`src/rtl/float_mul_seq.sv`:
```
// rtl/float_mul_seq.sv - sequential shift-add floating-point multiplier with RNE rounding
// Valid/ready on both sides; fixed MAN_W+4 cycle latency for every operand class.
module float_mul_seq #(
   parameter int EXP_W = 8,
   parameter int MAN_W = 23
) (
   input  logic                     clk,
   input  logic                     rst_n,
   input  logic                     in_valid,
   output logic                     in_ready,
   input  logic [EXP_W+MAN_W:0]     a,
   input  logic [EXP_W+MAN_W:0]     b,
   output logic                     out_valid,
   input  logic                     out_ready,
   output logic [EXP_W+MAN_W:0]     product,
   output logic [3:0]               flags
);
   localparam int W    = 1 + EXP_W + MAN_W;
   localparam int PW   = 2 * (MAN_W + 1);
   localparam int SE   = EXP_W + 2;
   localparam int CW   = $clog2(MAN_W + 1);
   localparam logic signed [SE-1:0] BIAS = SE'((1 << (EXP_W - 1)) - 1);
   localparam logic signed [SE-1:0] EMAX = SE'((1 << EXP_W) - 1);

   typedef enum logic [2:0] {S_IDLE, S_UNPACK, S_MUL, S_NORM, S_ROUND, S_DONE} state_t;
   state_t state, state_nx;

   logic [W-1:0]           a_r, b_r;
   logic                   sign_r, nan_r, inf_r, zero_r;
   logic signed [SE-1:0]   exp_r;
   logic [PW-1:0]          ma_sh, acc;
   logic [MAN_W:0]         mb_r, mant_r;
   logic [CW-1:0]          cnt;
   logic                   guard_r, sticky_r;

   always_ff @(posedge clk or negedge rst_n) begin
      if (!rst_n) state <= S_IDLE;
      else        state <= state_nx;
   end

   always_comb begin
      state_nx  = state;
      in_ready  = 1'b0;
      out_valid = 1'b0;
      case (state)
         S_IDLE: begin
            in_ready = 1'b1;
            if (in_valid) state_nx = S_UNPACK;
         end
         S_UNPACK: state_nx = S_MUL;
         S_MUL:    if (cnt == CW'(MAN_W)) state_nx = S_NORM;
         S_NORM:   state_nx = S_ROUND;
         S_ROUND:  state_nx = S_DONE;
         S_DONE: begin
            out_valid = 1'b1;
            if (out_ready) state_nx = S_IDLE;
         end
         default:  state_nx = S_IDLE;
      endcase
   end

   // Operand field split and classification (subnormals flush to zero)
   logic [EXP_W-1:0] ea, eb;
   logic [MAN_W-1:0] fa, fb;
   logic             a_zero, b_zero, a_inf, b_inf, a_nan, b_nan;
   always_comb begin
      ea     = a_r[W-2:MAN_W];
      eb     = b_r[W-2:MAN_W];
      fa     = a_r[MAN_W-1:0];
      fb     = b_r[MAN_W-1:0];
      a_zero = (ea == '0);
      b_zero = (eb == '0);
      a_inf  = (ea == '1) && (fa == '0);
      b_inf  = (eb == '1) && (fb == '0);
      a_nan  = (ea == '1) && (fa != '0);
      b_nan  = (eb == '1) && (fb != '0);
   end

   logic                   rnd_up, ovf, unf;
   logic [MAN_W+1:0]       mant_rnd;
   logic signed [SE-1:0]   exp_fin;
   logic [MAN_W-1:0]       frac_fin;
   always_comb begin
      rnd_up   = guard_r & (sticky_r | mant_r[0]);
      mant_rnd = {1'b0, mant_r} + (MAN_W+2)'(rnd_up);
      exp_fin  = exp_r + SE'(mant_rnd[MAN_W+1]);
      frac_fin = mant_rnd[MAN_W+1] ? mant_rnd[MAN_W:1] : mant_rnd[MAN_W-1:0];
      ovf      = (exp_fin >= EMAX);
      unf      = (exp_fin <= 0);
   end

   always_ff @(posedge clk or negedge rst_n) begin
      if (!rst_n) begin
         a_r <= '0; b_r <= '0; sign_r <= 1'b0; nan_r <= 1'b0; inf_r <= 1'b0; zero_r <= 1'b0;
         exp_r <= '0; ma_sh <= '0; acc <= '0; mb_r <= '0; mant_r <= '0; cnt <= '0;
         guard_r <= 1'b0; sticky_r <= 1'b0; product <= '0; flags <= '0;
      end else begin
         case (state)
            S_IDLE: if (in_valid) begin
               a_r <= a;
               b_r <= b;
            end
            S_UNPACK: begin
               sign_r <= a_r[W-1] ^ b_r[W-1];
               exp_r  <= SE'(ea) + SE'(eb) - BIAS;
               ma_sh  <= PW'({1'b1, fa});
               mb_r   <= {1'b1, fb};
               acc    <= '0;
               cnt    <= '0;
               nan_r  <= a_nan | b_nan | (a_zero & b_inf) | (a_inf & b_zero);
               inf_r  <= a_inf | b_inf;
               zero_r <= a_zero | b_zero;
            end
            S_MUL: begin
               if (mb_r[0]) acc <= acc + ma_sh;
               ma_sh <= ma_sh << 1;
               mb_r  <= mb_r >> 1;
               cnt   <= cnt + 1'b1;
            end
            S_NORM: begin
               if (acc[PW-1]) begin
                  mant_r   <= acc[PW-1:MAN_W+1];
                  guard_r  <= acc[MAN_W];
                  sticky_r <= |acc[MAN_W-1:0];
                  exp_r    <= exp_r + 1'b1;
               end else begin
                  mant_r   <= acc[PW-2:MAN_W];
                  guard_r  <= acc[MAN_W-1];
                  sticky_r <= |acc[MAN_W-2:0];
               end
            end
            S_ROUND: begin
               if (nan_r) begin
                  product <= {1'b0, {EXP_W{1'b1}}, 1'b1, {(MAN_W-1){1'b0}}};
                  flags   <= 4'b1000;
               end else if (inf_r) begin
                  product <= {sign_r, {EXP_W{1'b1}}, {MAN_W{1'b0}}};
                  flags   <= 4'b0000;
               end else if (zero_r) begin
                  product <= {sign_r, {(W-1){1'b0}}};
                  flags   <= 4'b0000;
               end else if (ovf) begin
                  product <= {sign_r, {EXP_W{1'b1}}, {MAN_W{1'b0}}};
                  flags   <= 4'b0101;
               end else if (unf) begin
                  product <= {sign_r, {(W-1){1'b0}}};
                  flags   <= 4'b0011;
               end else begin
                  product <= {sign_r, exp_fin[EXP_W-1:0], frac_fin};
                  flags   <= {3'b000, guard_r | sticky_r};
               end
            end
            default: ;
         endcase
      end
   end
endmodule

```
`config.mk`:
```
export PLATFORM = ihp-sg13g2
export DESIGN_NAME = float_mul_seq
export DESIGN_NICKNAME = d
export VERILOG_FILES = /design/src/rtl/float_mul_seq.sv
export SDC_FILE = /design/constraint.sdc
export NUM_CORES = 1
export LEC_CHECK = 0
export BUFFER_PORTS_ARGS = -buffer_cell sg13g2_buf_2
export CAP_MARGIN = 20
export CORE_UTILIZATION = 30
export CTS_CLUSTER_DIAMETER = 80
export CTS_CLUSTER_SIZE = 4
export DETAILED_ROUTE_END_ITERATION = 8
export PLACE_DENSITY = 0.52
export SETUP_SLACK_MARGIN = 0.2
export SLEW_MARGIN = 20
export SYNTH_ARGS = -nofsm -noshare
export SYNTH_HDL_FRONTEND = slang
export SYNTH_SLANG_ARGS = --single-unit
```
`constraint.sdc`:
```
create_clock -name clk -period 3.3 [get_ports clk]
set_clock_uncertainty 0.05 [all_clocks]
set_input_delay 0.495 -clock clk [delete_from_list [all_inputs] [get_ports clk]]
set_output_delay 0.495 -clock clk [all_outputs]
set_load 0.05 [all_outputs]
```
**Yosys cells after proc, flatten, opt, wreduce, memory -nomap -nowiden**

Index checks and enable logic that the tools add are counted.

- Logic and storage cells: 96
- Output and inout bits: 38
- Register bits after elaboration: 268

- Equal/unequal tests: 13
- Bitwise operators: 11
- $add $sub $neg: 7
- Order comparisons: 2
- Reductions and logical operators: 19
- Mux-type cells: 27

Operators with widths:

| kind | number |
|---|---|
| $pmux W48 S2 | 2 |
| $mux W31 | 4 |
| $add A48 B48 Y48 | 1 |
| $mux W48 | 1 |
| $pmux W24 S2 | 1 |
| $logic_not A23 Y1 | 2 |
| $reduce_bool A23 Y1 | 2 |
| $mux W32 | 1 |
| $add A24 B1 Y25 | 1 |
| $mux W24 | 1 |
| $mux W23 | 1 |
| $reduce_or A23 Y1 | 1 |
| $reduce_or A22 Y1 | 1 |
| $pmux W10 S2 | 1 |
| $mux W3 | 6 |
| $pmux W3 S6 | 1 |
| $eq A8 B8 Y1 const B | 2 |
| $logic_not A8 Y1 | 2 |
| $add A10 B1 Y10 | 1 |
| $add A10 B1 Y10 const B | 1 |
| $ge A10 B9 Y1 const B | 1 |
| $le A10 B1 Y1 const B | 1 |
| $mux W10 | 1 |
| $ne A2 B2 Y1 const B | 5 |
| other kinds (19) | 38 |

**Depth between registers and ports, before layout**

Gate-level depths: netlist of the first run.

- Depth after elaboration: 10
- Mapped depth: 20
- Mapped depth without buffers: 13

**Worst setup path before layout of the first run**

Ideal clock, no wire load.

- Kind: reg-to-reg
- Start: register mant_r[0]
- End: register product[12]
- Setup time: 0.128 ns
- Path slack: 0.830 ns
- Cell stages (with the launch flop): 20
- Buffers on the path: 7
- Arrival: 2.292 ns
- Cells stage by stage: dfrbpq_1 > buf_8 > and4_1 > buf_8 > and4_1 > buf_2 > and4_1 > buf_8 > nand4_1 > nor4_2 > and3_2 > buf_8 > and2_1 > xnor2_1 > nor2b_2 > nor2b_2 > nand2b_2 > buf_8 > buf_16 > o21ai_1

- Longest elaborated chain between the ends: 10
- Elaborated cells on any way between the ends: 12

RTL lines:

| item | line | RTL |
|---|---|---|
| from (decl) | 32 | `logic [MAN_W:0] mb_r, mant_r;` |
| from (signal assigned) | 122 | `mant_r <= acc[PW-1:MAN_W+1];` |
| from (signal assigned) | 127 | `mant_r <= acc[PW-2:MAN_W];` |
| $or A1 B1 Y1 | 84 | `rnd_up = guard_r & (sticky_r \| mant_r[0]);` |
| $and A1 B1 Y1 | 84 |  |
| $add A24 B1 Y25 (*) | 85 | `mant_rnd = {1'b0, mant_r} + (MAN_W+2)'(rnd_up);` |
| $add A10 B1 Y10 | 86 | `exp_fin = exp_r + SE'(mant_rnd[MAN_W+1]);` |
| $le A10 B1 Y1 | 89 | `unf = (exp_fin <= 0);` |
| $mux W31 | 145 | `end else if (unf) begin` |
| $mux W31 (*) | 142 | `end else if (ovf) begin` |
| $mux W31 (*) | 139 | `end else if (zero_r) begin` |
| $mux W31 (*) | 136 | `end else if (inf_r) begin` |
| $mux W32 (*) | 133 | `if (nan_r) begin` |
| to (signal assigned) | 134 | `product <= {1'b0, {EXP_W{1'b1}}, 1'b1, {(MAN_W-1){1'b0}}};` |
| to (signal assigned) | 137 | `product <= {sign_r, {EXP_W{1'b1}}, {MAN_W{1'b0}}};` |
| to (signal assigned) | 140 | `product <= {sign_r, {(W-1){1'b0}}};` |
| to (decl) | 15 | `output logic [EXP_W+MAN_W:0] product,` |

Mark *: on every way between the ends. The rest lies on a longest branch, timed or not.
A chain may end at the register's enable or synchronous reset.

**Worst setup path after layout of the first run**

- Start: register mant_r[0]
- End: register product[11]

The elaborated chain is that of the path after synthesis.

==> results of run 1 <==
## cell families (layout without fill, tap and decap cells)
logic type	after synthesis	count (layout)	share of synthesized area, %
AND/OR/NAND/NOR	608	608	18.12
AO/OA/AOI/OAI	504	504	17.38
buffers and inverters	334	477	8.426
flip-flops	268	268	45.47
XOR/XNOR	116	116	5.831
multiplexers	76	76	4.775
## final timing paths
path,slack [ns],endpoint,depth (start not counted),from
worst max-delay path,0.54,product[11]$_DFFE_PN0P_,15,mant_r[0]$_DFFE_PN0P_
worst max register to register,0.54,product[11]$_DFFE_PN0P_,15,mant_r[0]$_DFFE_PN0P_
max in group asynchronous,1.83,product[8]$_DFFE_PN0P_,5,rst_n
min in group asynchronous,0.39,ma_sh[4]$_DFFE_PN0P_,1,rst_n
worst min-delay path,0.23,product[4]$_DFFE_PN0P_,2,product[4]$_DFFE_PN0P_
worst min register to register,0.23,product[4]$_DFFE_PN0P_,2,product[4]$_DFFE_PN0P_
## synthesized netlist by cell type
cell type	n	area share, %
a21o_1	55	2.4
and3_1	12	0.53
and4_1	5	0.25
nor2b_2	2	0.088
a21oi_2	1	0.050
nor2_1	98	2.5
and2_1	63	2.0
mux2_1	76	4.8
a21oi_1	119	3.7
and3_2	1	0.044
nand3b_1	7	0.31
nand2_1	215	5.4
inv_1	97	1.8
nand2b_1	17	0.53
nor4_2	2	0.15
nand3_1	37	1.2
nor3_1	37	1.2
a221oi_1	25	1.3
a22oi_1	60	2.3
buf_8	5	0.41
nand2b_2	1	0.050
or4_1	4	0.20
nand4_1	26	0.98
dfrbpq_1	268	45
o21ai_1	244	7.7
buf_1	221	5.6
or2_1	21	0.66
buf_16	2	0.31
xnor2_1	76	3.8
xor2_1	40	2.0
nor2b_1	23	0.72
buf_4	2	0.10
buf_2	7	0.22
nor4_1	32	1.2
or3_1	5	0.22
## power groups by stage
stage / logic [mW] / registers (mW) / clock network [mW]
2_1_floorplan: 2.75 / 6.16 / 0
3_5_place_dp: 3.37 / 6.49 / 0
6_report: 3.36 / 6.46 / 5.69
3_3_place_gp: 3.34 / 6.48 / 0
5_1_grt: 3.77 / 6.58 / 5.90
4_1_cts: 3.38 / 6.47 / 5.74
## layer usage
metal / vias up / wire length [µm]
Metal5: - / 6
Metal4: 2 / 895
Metal3: 187 / 28150
Metal2: 5993 / 28790
Metal1: 6947 / -
## through the flow
| step | hold WS (ns) | cells | worst slack [ns] | cell area, µm² |
|---|---|---|---|---|
| after global placement | 0.2174 | 1952 | 0.6130 | 29230 |
| after global routing | 0.2265 | 2049 | 0.2519 | 33630 |
| final | 0.2281 | 2049 | 0.5420 | 33630 |
| after floorplan | 0.2122 | 1906 | 0.8303 | 28880 |
| after CTS | 0.2297 | 2049 | 0.5047 | 33630 |
| after detailed placement | 0.2239 | 1952 | 0.5464 | 29230 |
## flip-flops by register name, indices dropped and copies added (netlist names), 3 cells and up
register  flops
acc          48
ma_sh        48
a_r          32
b_r          32
product      32
mant_r       24
mb_r         24
exp_r        10
cnt           5
flags         4
state         3
## area by class of cell
cell class | count | area (µm²)
Fill cell | 6026 | 61160
Multi-Input combinational cell | 1304 | 13320
Sequential cell | 268 | 13130
Clock buffer | 97 | 4400
Timing Repair Buffer | 283 | 2257
Inverter | 97 | 528.0
## critical path: stages, from the launching register on
cell and delay (ns):
dfrbpq_1 0.22, and4_1 0.21, and4_1 0.21, and4_1 0.21, nand4_1 0.20, nor4_2 0.26, and3_2 0.22, buf_1 0.16
nand2_1 0.10, a22oi_1 0.10, a221oi_1 0.06, nor2b_2 0.08, nor2b_2 0.13, nand2b_2 0.10, buf_1 0.17, o21ai_1 0.13
==> qor.yml, run 1 <==
p_per_area_mw_per_mm2: 460.9
wl_per_cell_um: 28.22
min_period_ns: 2.758
chipWidth_um: 345.3
synth.distinct_cells: 35
hold_buffers: 0
crit_type: "flip-flop to flip-flop"
syn_area_mm2: 0.02888
cts.sinks: 268
power.share.sequential_pct: 41.6
fp.dieArea_mm2: 0.1192
grt_use_metal3_pct: 11.33
yosysWarningCount: 1
final_nets: 2106
p_int_mw: 11.46
grt_max_degree: 17
antenna_found_initial: 0
antenna_left: 0
grtUsagemetal4_pct: 0
cp_max_fo: 8
hpwl_mm: 44.85
synth_cells: 1906
final-max-slew-violation-count: 0
n_tap_cell: 0
violations: "fanout limit"
setup_viol: 0
numPortBuffers: 105
cts_setup_buffers: 0
grt.overflow.total: 0
synth_seq_cells: 268
clockPowerShare_pct: 36.7
min_period_over_period_pct: 83.58
p_switching_mw: 4.034
routed_wl_mm: 57.83
htree_num_levels: 4
post_cts_resized: 0
design.portCount: 106
dr.pass1.iters: 5
p_sw_share_pct: 26.03
grt_pass1_vias: 13580
final_common_cell: "dfrbpq_1"
cts_buffers: 84
gp_congestion: 0.4720
use_metal2_pct: 14.36
via_per_inst: 6.408
drtIter0Drc: 563
hold_viol_final: 0
start_kind: "flip-flop"
synth_seq_area_share_pct: 45.47
power_mw: 15.50
worstMarginPinSlew_ns: 0.4916
core.rowCount: 81
hp-class: "flip-flop to flip-flop"
die_h_um: 345.3
synth_nets: 1974
cts_tree: "built"
syn_area_per_cell_um2: 15.15
grt.total_usage_pct: 6.369
crit_required_ns: 3.43
grt_pass1_wl_mm: 90.36
leakage_nw: 4046
crit_arrival_ns: 2.89
initial_core_util_pct: 30.46
root_buffer: "buf_16"
relSlewSlack_pct: 80.39
final_cell_mix: "dfrbpq_1 (268), o21ai_1 (244), nand2_1 (215)"
fin_util_pct: 35.48
clockBufferDepth: 3
worst_setup_path_end_kind: "flip-flop"
drc_errors: 0
max_freq_mhz: 362.6
status: "finished with violations"
drv_cap: 0
clk_pin_slew_ns: 0.02
area_growth_pct: 16.46
drv_fanout: 1
n_antenna_cell: 0
design.core.area_mm2: 0.09479
drive_above_1_share_pct: 10.40
p_comb_share_pct: 21.7
vias: 13130
ir_drop_mv: 7.594
grt_busiest_layer: "Metal2"
rsz0062_at_grt: "no"
fin_tns_setup_ns: 0
clock_latency_ns: 0.32
(Power assumes the default switching activity.)
==> inputs of run 2 (changes only) <==
ABC_AREA = 1   (was default)
PLACE_DENSITY = 0.54   (was 0.52)
clock period = 2.5 ns   (was 3.3 ns; I/O delays follow)
==> run 2 against run 1 <==
  * The flow finishes with violations (fanout limit, setup timing)
  * Die area down 7.5%
  * Synthesized cell count down 2.3%
  * Clock power up 33%
  * Largest power group unchanged
  * Sequential power up 28%
  * Non-clock buffer count up 267
  * Register-to-register slack worse by 1.5 ns
  * Power up 34%
  * Sequential share of layout area down 1.5 points
  * Via count up 7.6%
  * Cell area up 4.1%
  * Fmax down 20%
  * Highest routed layer is now Metal4
  * Routed wire length up 2.0%
==> qor.yml, run 2 <==
htree_num_levels: 4  # unchanged
synth_commonest_cells: "nand2_1 (365), dfrbpq_1 (268), inv_1 (266)"
clock_latency_ns: 0.32  # about the same
fin_util_pct: 40.04  # +4.6 points
wl_per_cell_um: 24.15  # -14%
dr.pass1.iters: 4  # -1
vias: 14130  # +7.6%
gp_congestion: 0.5248  # +11%
leakage_nw: 3514  # -13%
r2r_start: "guard_r$_DFFE_PN0P_"
drv_cap: 0  # unchanged
p_switching_mw: 5.564  # +38%
final_common_cell: "buf_1"
n_antenna_cell: 0  # unchanged
core.rowCount: 78  # -3.7%
routed_wl_mm: 58.99  # +2.0%
min_period_over_period_pct: 137.6  # +54 points
worstMarginPinSlew_ns: 0.3226  # -0.1690 ns
synth_largest_area_cell: "dfrbpq_1"
start_kind: "flip-flop"
yosysMostFrequentCell: "nand2_1"
reg2reg_slack_ns: -0.94  # -1.48 ns
cp_max_fo: 2  # -6
setup_slack_ns: -0.9411  # -1.483 ns
clockBufferDepth: 3  # unchanged
synth_cells: 1863  # -2.3%
synth_seq_cells: 268  # unchanged
relSlewSlack_pct: 87.13  # +6.7 points
p_per_area_mw_per_mm2: 593.5  # +29%
design.portCount: 106  # unchanged
chipWidth_um: 332.0  # -3.8%
final_nets: 2494  # +18%
regArea_mm2: 0.01314  # about the same
whs_ns: 0.1932  # -0.03491 ns
hpwl_mm: 42.58  # -5.1%
synth_nets: 1931  # -2.2%
fin_cells: 2443  # +19%
die_h_um: 332.0  # -3.8%
critical_path.max_stage_delay_ns: 0.18  # -0.08 ns
worstHoldStart: "b[18]"
worstHoldPathCells: 3  # +1
grt.overflow.total: 0  # unchanged
grt_max_degree: 17  # unchanged
synth.distinct_cells: 29  # -17%
synth_ff_type: "dfrbpq_1"
fill_cells: 5447  # -9.6%
final-max-slew-violation-count: 0  # unchanged
slowest_stage: "dfrbpq_2"
grt_pass1_vias: 14330  # +5.5%
root_buffer: "buf_16"
via_per_inst: 5.785  # -9.7%
dp_slack_ns: -0.4880  # -1.034 ns
syn_area_per_cell_um2: 14.21  # -6.2%
synth_seq_area_share_pct: 49.60  # +4.1 points
clockPowerShare_pct: 36.4  # -0.3 points
crit_top_cell: "buf_1"
fp.dieArea_mm2: 0.1103  # -7.5%
drive_above_1_share_pct: 16.17  # +5.8 points
p_comb_share_pct: 23.6  # +1.9 points
clk_pin_slew_ns: 0.02  # about the same
rsz0062_at_grt: "yes"
syn_area_mm2: 0.02647  # -8.3%
p_int_mw: 15.21  # +33%
reg2reg_to: "product[7]$_DFFE_PN0P_"
status: "finished with violations"
cts_tree: "built"
netlist_top_cells_area: "dfrbpq_1 (50%), nand2_1 (10%), o21ai_1 (8.0%)"
p_sw_share_pct: 26.77  # +0.75 points
reg.largest.list: "acc (48), ma_sh (48)"
cts.sinks: 268  # unchanged
yosysWarningCount: 1  # unchanged
crit_type: "flip-flop to flip-flop"
hold_viol_final: 0  # unchanged
final_cell_mix: "buf_1 (375), nand2_1 (298), inv_1 (267)"
hp-class: "input port to flip-flop"
fin_tns_setup_ns: -27.18  # -27.18 ns
n_tap_cell: 0  # unchanged
grt.total_usage_pct: 6.868  # +0.50 points
reg2reg_depth: 44  # +29
crit_arrival_ns: 3.58  # +0.69 ns
drc_errors: 0  # unchanged
setup_viol: 52  # +52
min_period_ns: 3.441  # +0.6831 ns
synthDominantCellAreaShare_pct: 49.60  # +4.1 points
crit_required_ns: 2.64  # -0.79 ns
hold_path_end: "b_r[18]$_DFFE_PN0P_"
drv_fanout: 1  # unchanged
design.core.area_mm2: 0.08746  # -7.7%
hold_buffers: 0  # unchanged
place_inst: 2146  # +9.9%
multi_input_area_mm2: 0.01155  # -13%
grt_pass1_wl_mm: 92.11  # +1.9%
max_freq_mhz: 290.6  # -20%
power.share.sequential_pct: 39.9  # -1.7 points
violations: "fanout limit, setup timing"
antenna_found_initial: 0  # unchanged
antenna_left: 0  # unchanged
drtIter0Drc: 726  # +29%
worst_setup_path_end_kind: "flip-flop"
cts_buffers: 85  # +1.2%
ir_drop_mv: 22.05  # +190%
initial_core_util_pct: 30.27  # -0.20 points
numPortBuffers: 105  # unchanged
area_growth_pct: 32.29
## run 2: logic make-up (layout without fill, tap and decap cells)
kind of cell | count (synthesis) | count (layout) | share of synthesized area (%)
xor gates and xnor gates | 35 | 35 | 1.919
muxes | 38 | 38 | 2.605
DFF | 268 | 268 | 49.60
buffers and inverters | 341 | 921 | 8.123
AOI/OAI and AO/OA | 447 | 447 | 15.81
and+or+nand+nor | 734 | 734 | 21.94
## run 2: how the worst max path moves through the flow
stage	from	to	slack [ns]	cells after the start
final	guard_r$_DFFE_PN0P_	product[7]$_DFFE_PN0P_	-0.94	44
after global placement	guard_r$_DFFE_PN0P_	product[13]$_DFFE_PN0P_	-0.42	34
after CTS	mant_r[0]$_DFFE_PN0P_	product[21]$_DFFE_PN0P_	-0.45	33
after global routing	guard_r$_DFFE_PN0P_	product[12]$_DFFE_PN0P_	-1.14	44
after floorplan	guard_r$_DFFE_PN0P_	product[20]$_DFFE_PN0P_	-0.38	34
after detailed placement	guard_r$_DFFE_PN0P_	product[1]$_DFFE_PN0P_	-0.49	34
## run 2: final cells by class
type / instances / area share, %
Timing Repair Buffer: 550 / 12.65
Multi-Input combinational cell: 1254 / 32.97
Clock inverter: 3 / 0.05181
Inverter: 267 / 4.171
Sequential cell: 268 / 37.51
Clock buffer: 101 / 12.65
## run 2: power by group through the flow
| stage | combinational [mW] | sequential [mW] | clock, mW |
|---|---|---|---|
| CTS | 4.79 | 8.32 | 7.62 |
| global route | 5.52 | 8.44 | 7.84 |
| floorplan | 3.15 | 8.28 | 0 |
| detailed placement | 4.63 | 8.34 | 0 |
| global placement | 4.57 | 8.33 | 0 |
| finish | 4.91 | 8.30 | 7.57 |
## run 2: timing repair
| item | in CTS | in global routing |
|---|---|---|
| setup buffers | 138 | 55 |
| setup endpoints to repair | 55 | 61 |
| resized for setup | 26 | 90 |
| pin swaps | 12 | 36 |
## run 2: worst max-delay path: cells and delay by family (launching register included)
family	cells	cell delay, ns
buffers and inverters	34	2.37
and+or+nand+nor	9	0.58
DFF	1	0.18
AOI/OAI and AO/OA	1	0.10
## run 2: routing by layer
| layer | global-route usage, % | wire length [µm] | vias to the layer above | part of all wire [%] |
|---|---|---|---|---|
| Metal5 | 0 | 0 | - | 0 |
| Metal4 | 0.2835 | 2000 | 0 | 3.4 |
| Metal2 | 16.45 | 30710 | 6410 | 52 |
| Metal1 | - | - | 7429 | - |
| Metal3 | 11.24 | 26280 | 294 | 45 |
## run 2: through the flow
step	cell area [µm²]	power, mW
global route	35020	21.80
finish	35020	20.78
floorplan	26630	11.42
CTS	34350	20.72
global placement	28770	12.90
detailed placement	28770	12.97
==> inputs of run 3 (changes only) <==
REMOVE_ABC_BUFFERS = 1   (was default)
==> run 3 against run 2 <==
  * The run still ends with fanout limit, setup timing unresolved
  * Routed wire length down 2.0%
  * Non-clock buffer count up 51
  * Sequential cell count unchanged
  * Global-route usage down 0.16 points
  * Sequential power about the same
  * Power up 0.70%
  * Clock-buffer cell count down 4
  * Via count down 0.81%
  * First-iteration DRC count down 2.2%
  * Fmax up 1.3%
  * Critical path type unchanged
  * Critical endpoint is now acc[2]$_DFFE_PN0P_
  * Largest cell class unchanged
  * Highest routed layer is now Metal5
==> qor.yml, run 3 (same netlist as run 2, synthesis figures left out) <==
power_mw: 20.93  # +0.70%
cpLargestDelayFamily: "buffers and inverters"
regArea_mm2: 0.01314  # about the same
hpwl_mm: 40.77  # -4.3%
numPortBuffers: 105  # unchanged
antenna_found_initial: 0  # unchanged
worstMarginPinSlew_ns: 0.4182  # +0.09556 ns
ir_drop_mv: 22.40  # +1.6%
worst_setup_path_end_kind: "flip-flop"
start_kind: "flip-flop"
htree_num_levels: 4  # unchanged
wl_per_cell_um: 23.21  # -3.9%
die_h_um: 332.0  # unchanged
dr.pass1.iters: 5  # +1
hold_path_end: "a_r[17]$_DFFE_PN0P_"
leakage_nw: 3493  # -0.57%
drtIter0Drc: 710  # -2.2%
drv_cap: 0  # unchanged
core.rowCount: 78  # unchanged
design.portCount: 106  # unchanged
critical_path.max_stage_delay_ns: 0.19  # about the same
fin_util_pct: 40.44  # +0.40 points
metal2_length_mm: 29.84  # -2.8%
crit_type: "flip-flop to flip-flop"
clk_pin_slew_ns: 0.02  # about the same
relSlewSlack_pct: 83.32  # -3.8 points
setup_slack_ns: -0.8954  # +0.04567 ns
final_nets: 2545  # +2.0%
drv_fanout: 1  # unchanged
multi_input_area_mm2: 0.01153  # -0.14%
drc_errors: 0  # unchanged
whs_ns: 0.1867  # -0.006554 ns
postPlaceCellArea_mm2: 0.02872  # -0.18%
crit_arrival_ns: 3.53  # -0.05 ns
slowest_stage: "dfrbpq_2"
root_buffer: "buf_16"
drive_above_1_share_pct: 15.26  # -0.91 points
rsz0062_at_grt: "yes"
metal4RoutedLength_mm: 2.784  # +39%
reg2reg_depth: 40  # -9.1%
grt.total_usage_pct: 6.707  # -0.16 points
fp.dieArea_mm2: 0.1103  # unchanged
grt_pass1_wl_mm: 89.78  # -2.5%
n_antenna_cell: 0  # unchanged
clockBufferDepth: 3  # unchanged
status: "finished with violations"
worstHoldPathCells: 3  # unchanged
min_period_ns: 3.395  # -0.04567 ns
cts_buffers: 85  # unchanged
n_tap_cell: 0  # unchanged
design.core.area_mm2: 0.08746  # unchanged
routed_wl_mm: 57.79  # -2.0%
r2r_start: "acc[0]$_DFFE_PN0P_"
via_per_inst: 5.630  # -2.7%
max_freq_mhz: 294.5  # +1.3%
antenna_left: 0  # unchanged
wl_metal3_mm: 25.14  # -4.3%
cts.sinks: 268  # unchanged
initial_core_util_pct: 30.27  # unchanged
hp-class: "input port to flip-flop"
design_area_mm2: 0.03537  # +1.0%
p_per_area_mw_per_mm2: 591.7  # -0.29%
cts_tree: "built"
fill_cells: 5453  # +0.11%
chipWidth_um: 332.0  # unchanged
clock_latency_ns: 0.32  # about the same
gp_congestion: 0.4883  # -7.0%
area_growth_pct: 33.61
setup_viol: 61  # +17%
crit_top_cell: "buf_1"
violations: "fanout limit, setup timing"
hold_buffers: 0  # unchanged
worstHoldStart: "a[17]"
final-max-slew-violation-count: 0  # unchanged
grt_max_degree: 17  # unchanged
reg2reg_to: "acc[2]$_DFFE_PN0P_"
crit_buf_inv: 36  # +5.9%
reg.largest.list: "acc (48), ma_sh (48)"
final_cell_mix: "buf_1 (436), nand2_1 (304), inv_1 (265)"
crit_required_ns: 2.64  # about the same
vias: 14020  # -0.81%
cp_max_fo: 2  # unchanged
min_period_over_period_pct: 135.8  # -1.8 points
grt.overflow.total: 0  # unchanged
reg2reg_slack_ns: -0.90  # +0.05 ns
hold_viol_final: 0  # unchanged
fin_tns_setup_ns: -27.47  # -0.2858 ns
final_common_cell: "buf_1"
grt_pass1_vias: 14180  # -0.98%
## run 3: changes by cell type in the layout (fill, tap and decap cells not counted), sizes merged
cell / delta
buf: +47
## run 3: power breakdown
group          switching, mW  internal, mW  total, mW
registers              0.622          7.68       8.30
clock network           1.89          5.61       7.50
logic                   3.07          2.05       5.12
## run 3: cell type report
type,count,area share (%)
Sequential cell,268,37.15
Multi-Input combinational cell,1254,32.60
Timing Repair Buffer,601,13.63
Clock buffer,97,12.44
Inverter,267,4.140
Clock inverter,3,0.05130
## run 3: timing repair
| action | 4_1_cts | 5_1_grt |
|---|---|---|
| pin swaps | 20 | 30 |
| setup endpoints to repair | 57 | 68 |
| setup buffers | 180 | 51 |
| gates resized for setup | 87 | 57 |
| hold endpoints to repair | 0 | 0 |
## run 3: worst max path at each step
| stage | startpoint | endpoint | slack (ns) | cells past startpoint |
|---|---|---|---|---|
| floorplan | state[0]$_DFFE_PN0P_ | cnt[1]$_DFFE_PN0P_ | -1.61 | 6 |
| global placement | guard_r$_DFFE_PN0P_ | product[8]$_DFFE_PN0P_ | -0.38 | 34 |
| detailed placement | guard_r$_DFFE_PN0P_ | product[1]$_DFFE_PN0P_ | -0.44 | 33 |
| CTS | guard_r$_DFFE_PN0P_ | product[7]$_DFFE_PN0P_ | -0.43 | 34 |
| global route | guard_r$_DFFE_PN0P_ | product[18]$_DFFE_PN0P_ | -0.98 | 43 |
| finish | acc[0]$_DFFE_PN0P_ | acc[2]$_DFFE_PN0P_ | -0.90 | 40 |
## run 3: worst min-delay path: stages
cell,delay (ns)
buf_2,0.05
nor2_1,0.03
a21oi_1,0.03
## run 3: layer usage
layer   GRT usage (%)  part of all wire [%]  up-vias
Metal1              -                     -     7531
Metal2          16.00                    52     6105
Metal3          10.90                    44      374
Metal4         0.4482                   4.8        9
Metal5              0                 0.048        -
## run 3: metrics by stage
| step | instances | setup slack (ns) |
|---|---|---|
| floorplan | 1789 | -1.613 |
| CTS | 2439 | -0.4252 |
| global placement | 2159 | -0.3803 |
| detailed placement | 2159 | -0.4406 |
| finish | 2490 | -0.8954 |
| global route | 2490 | -0.9809 |
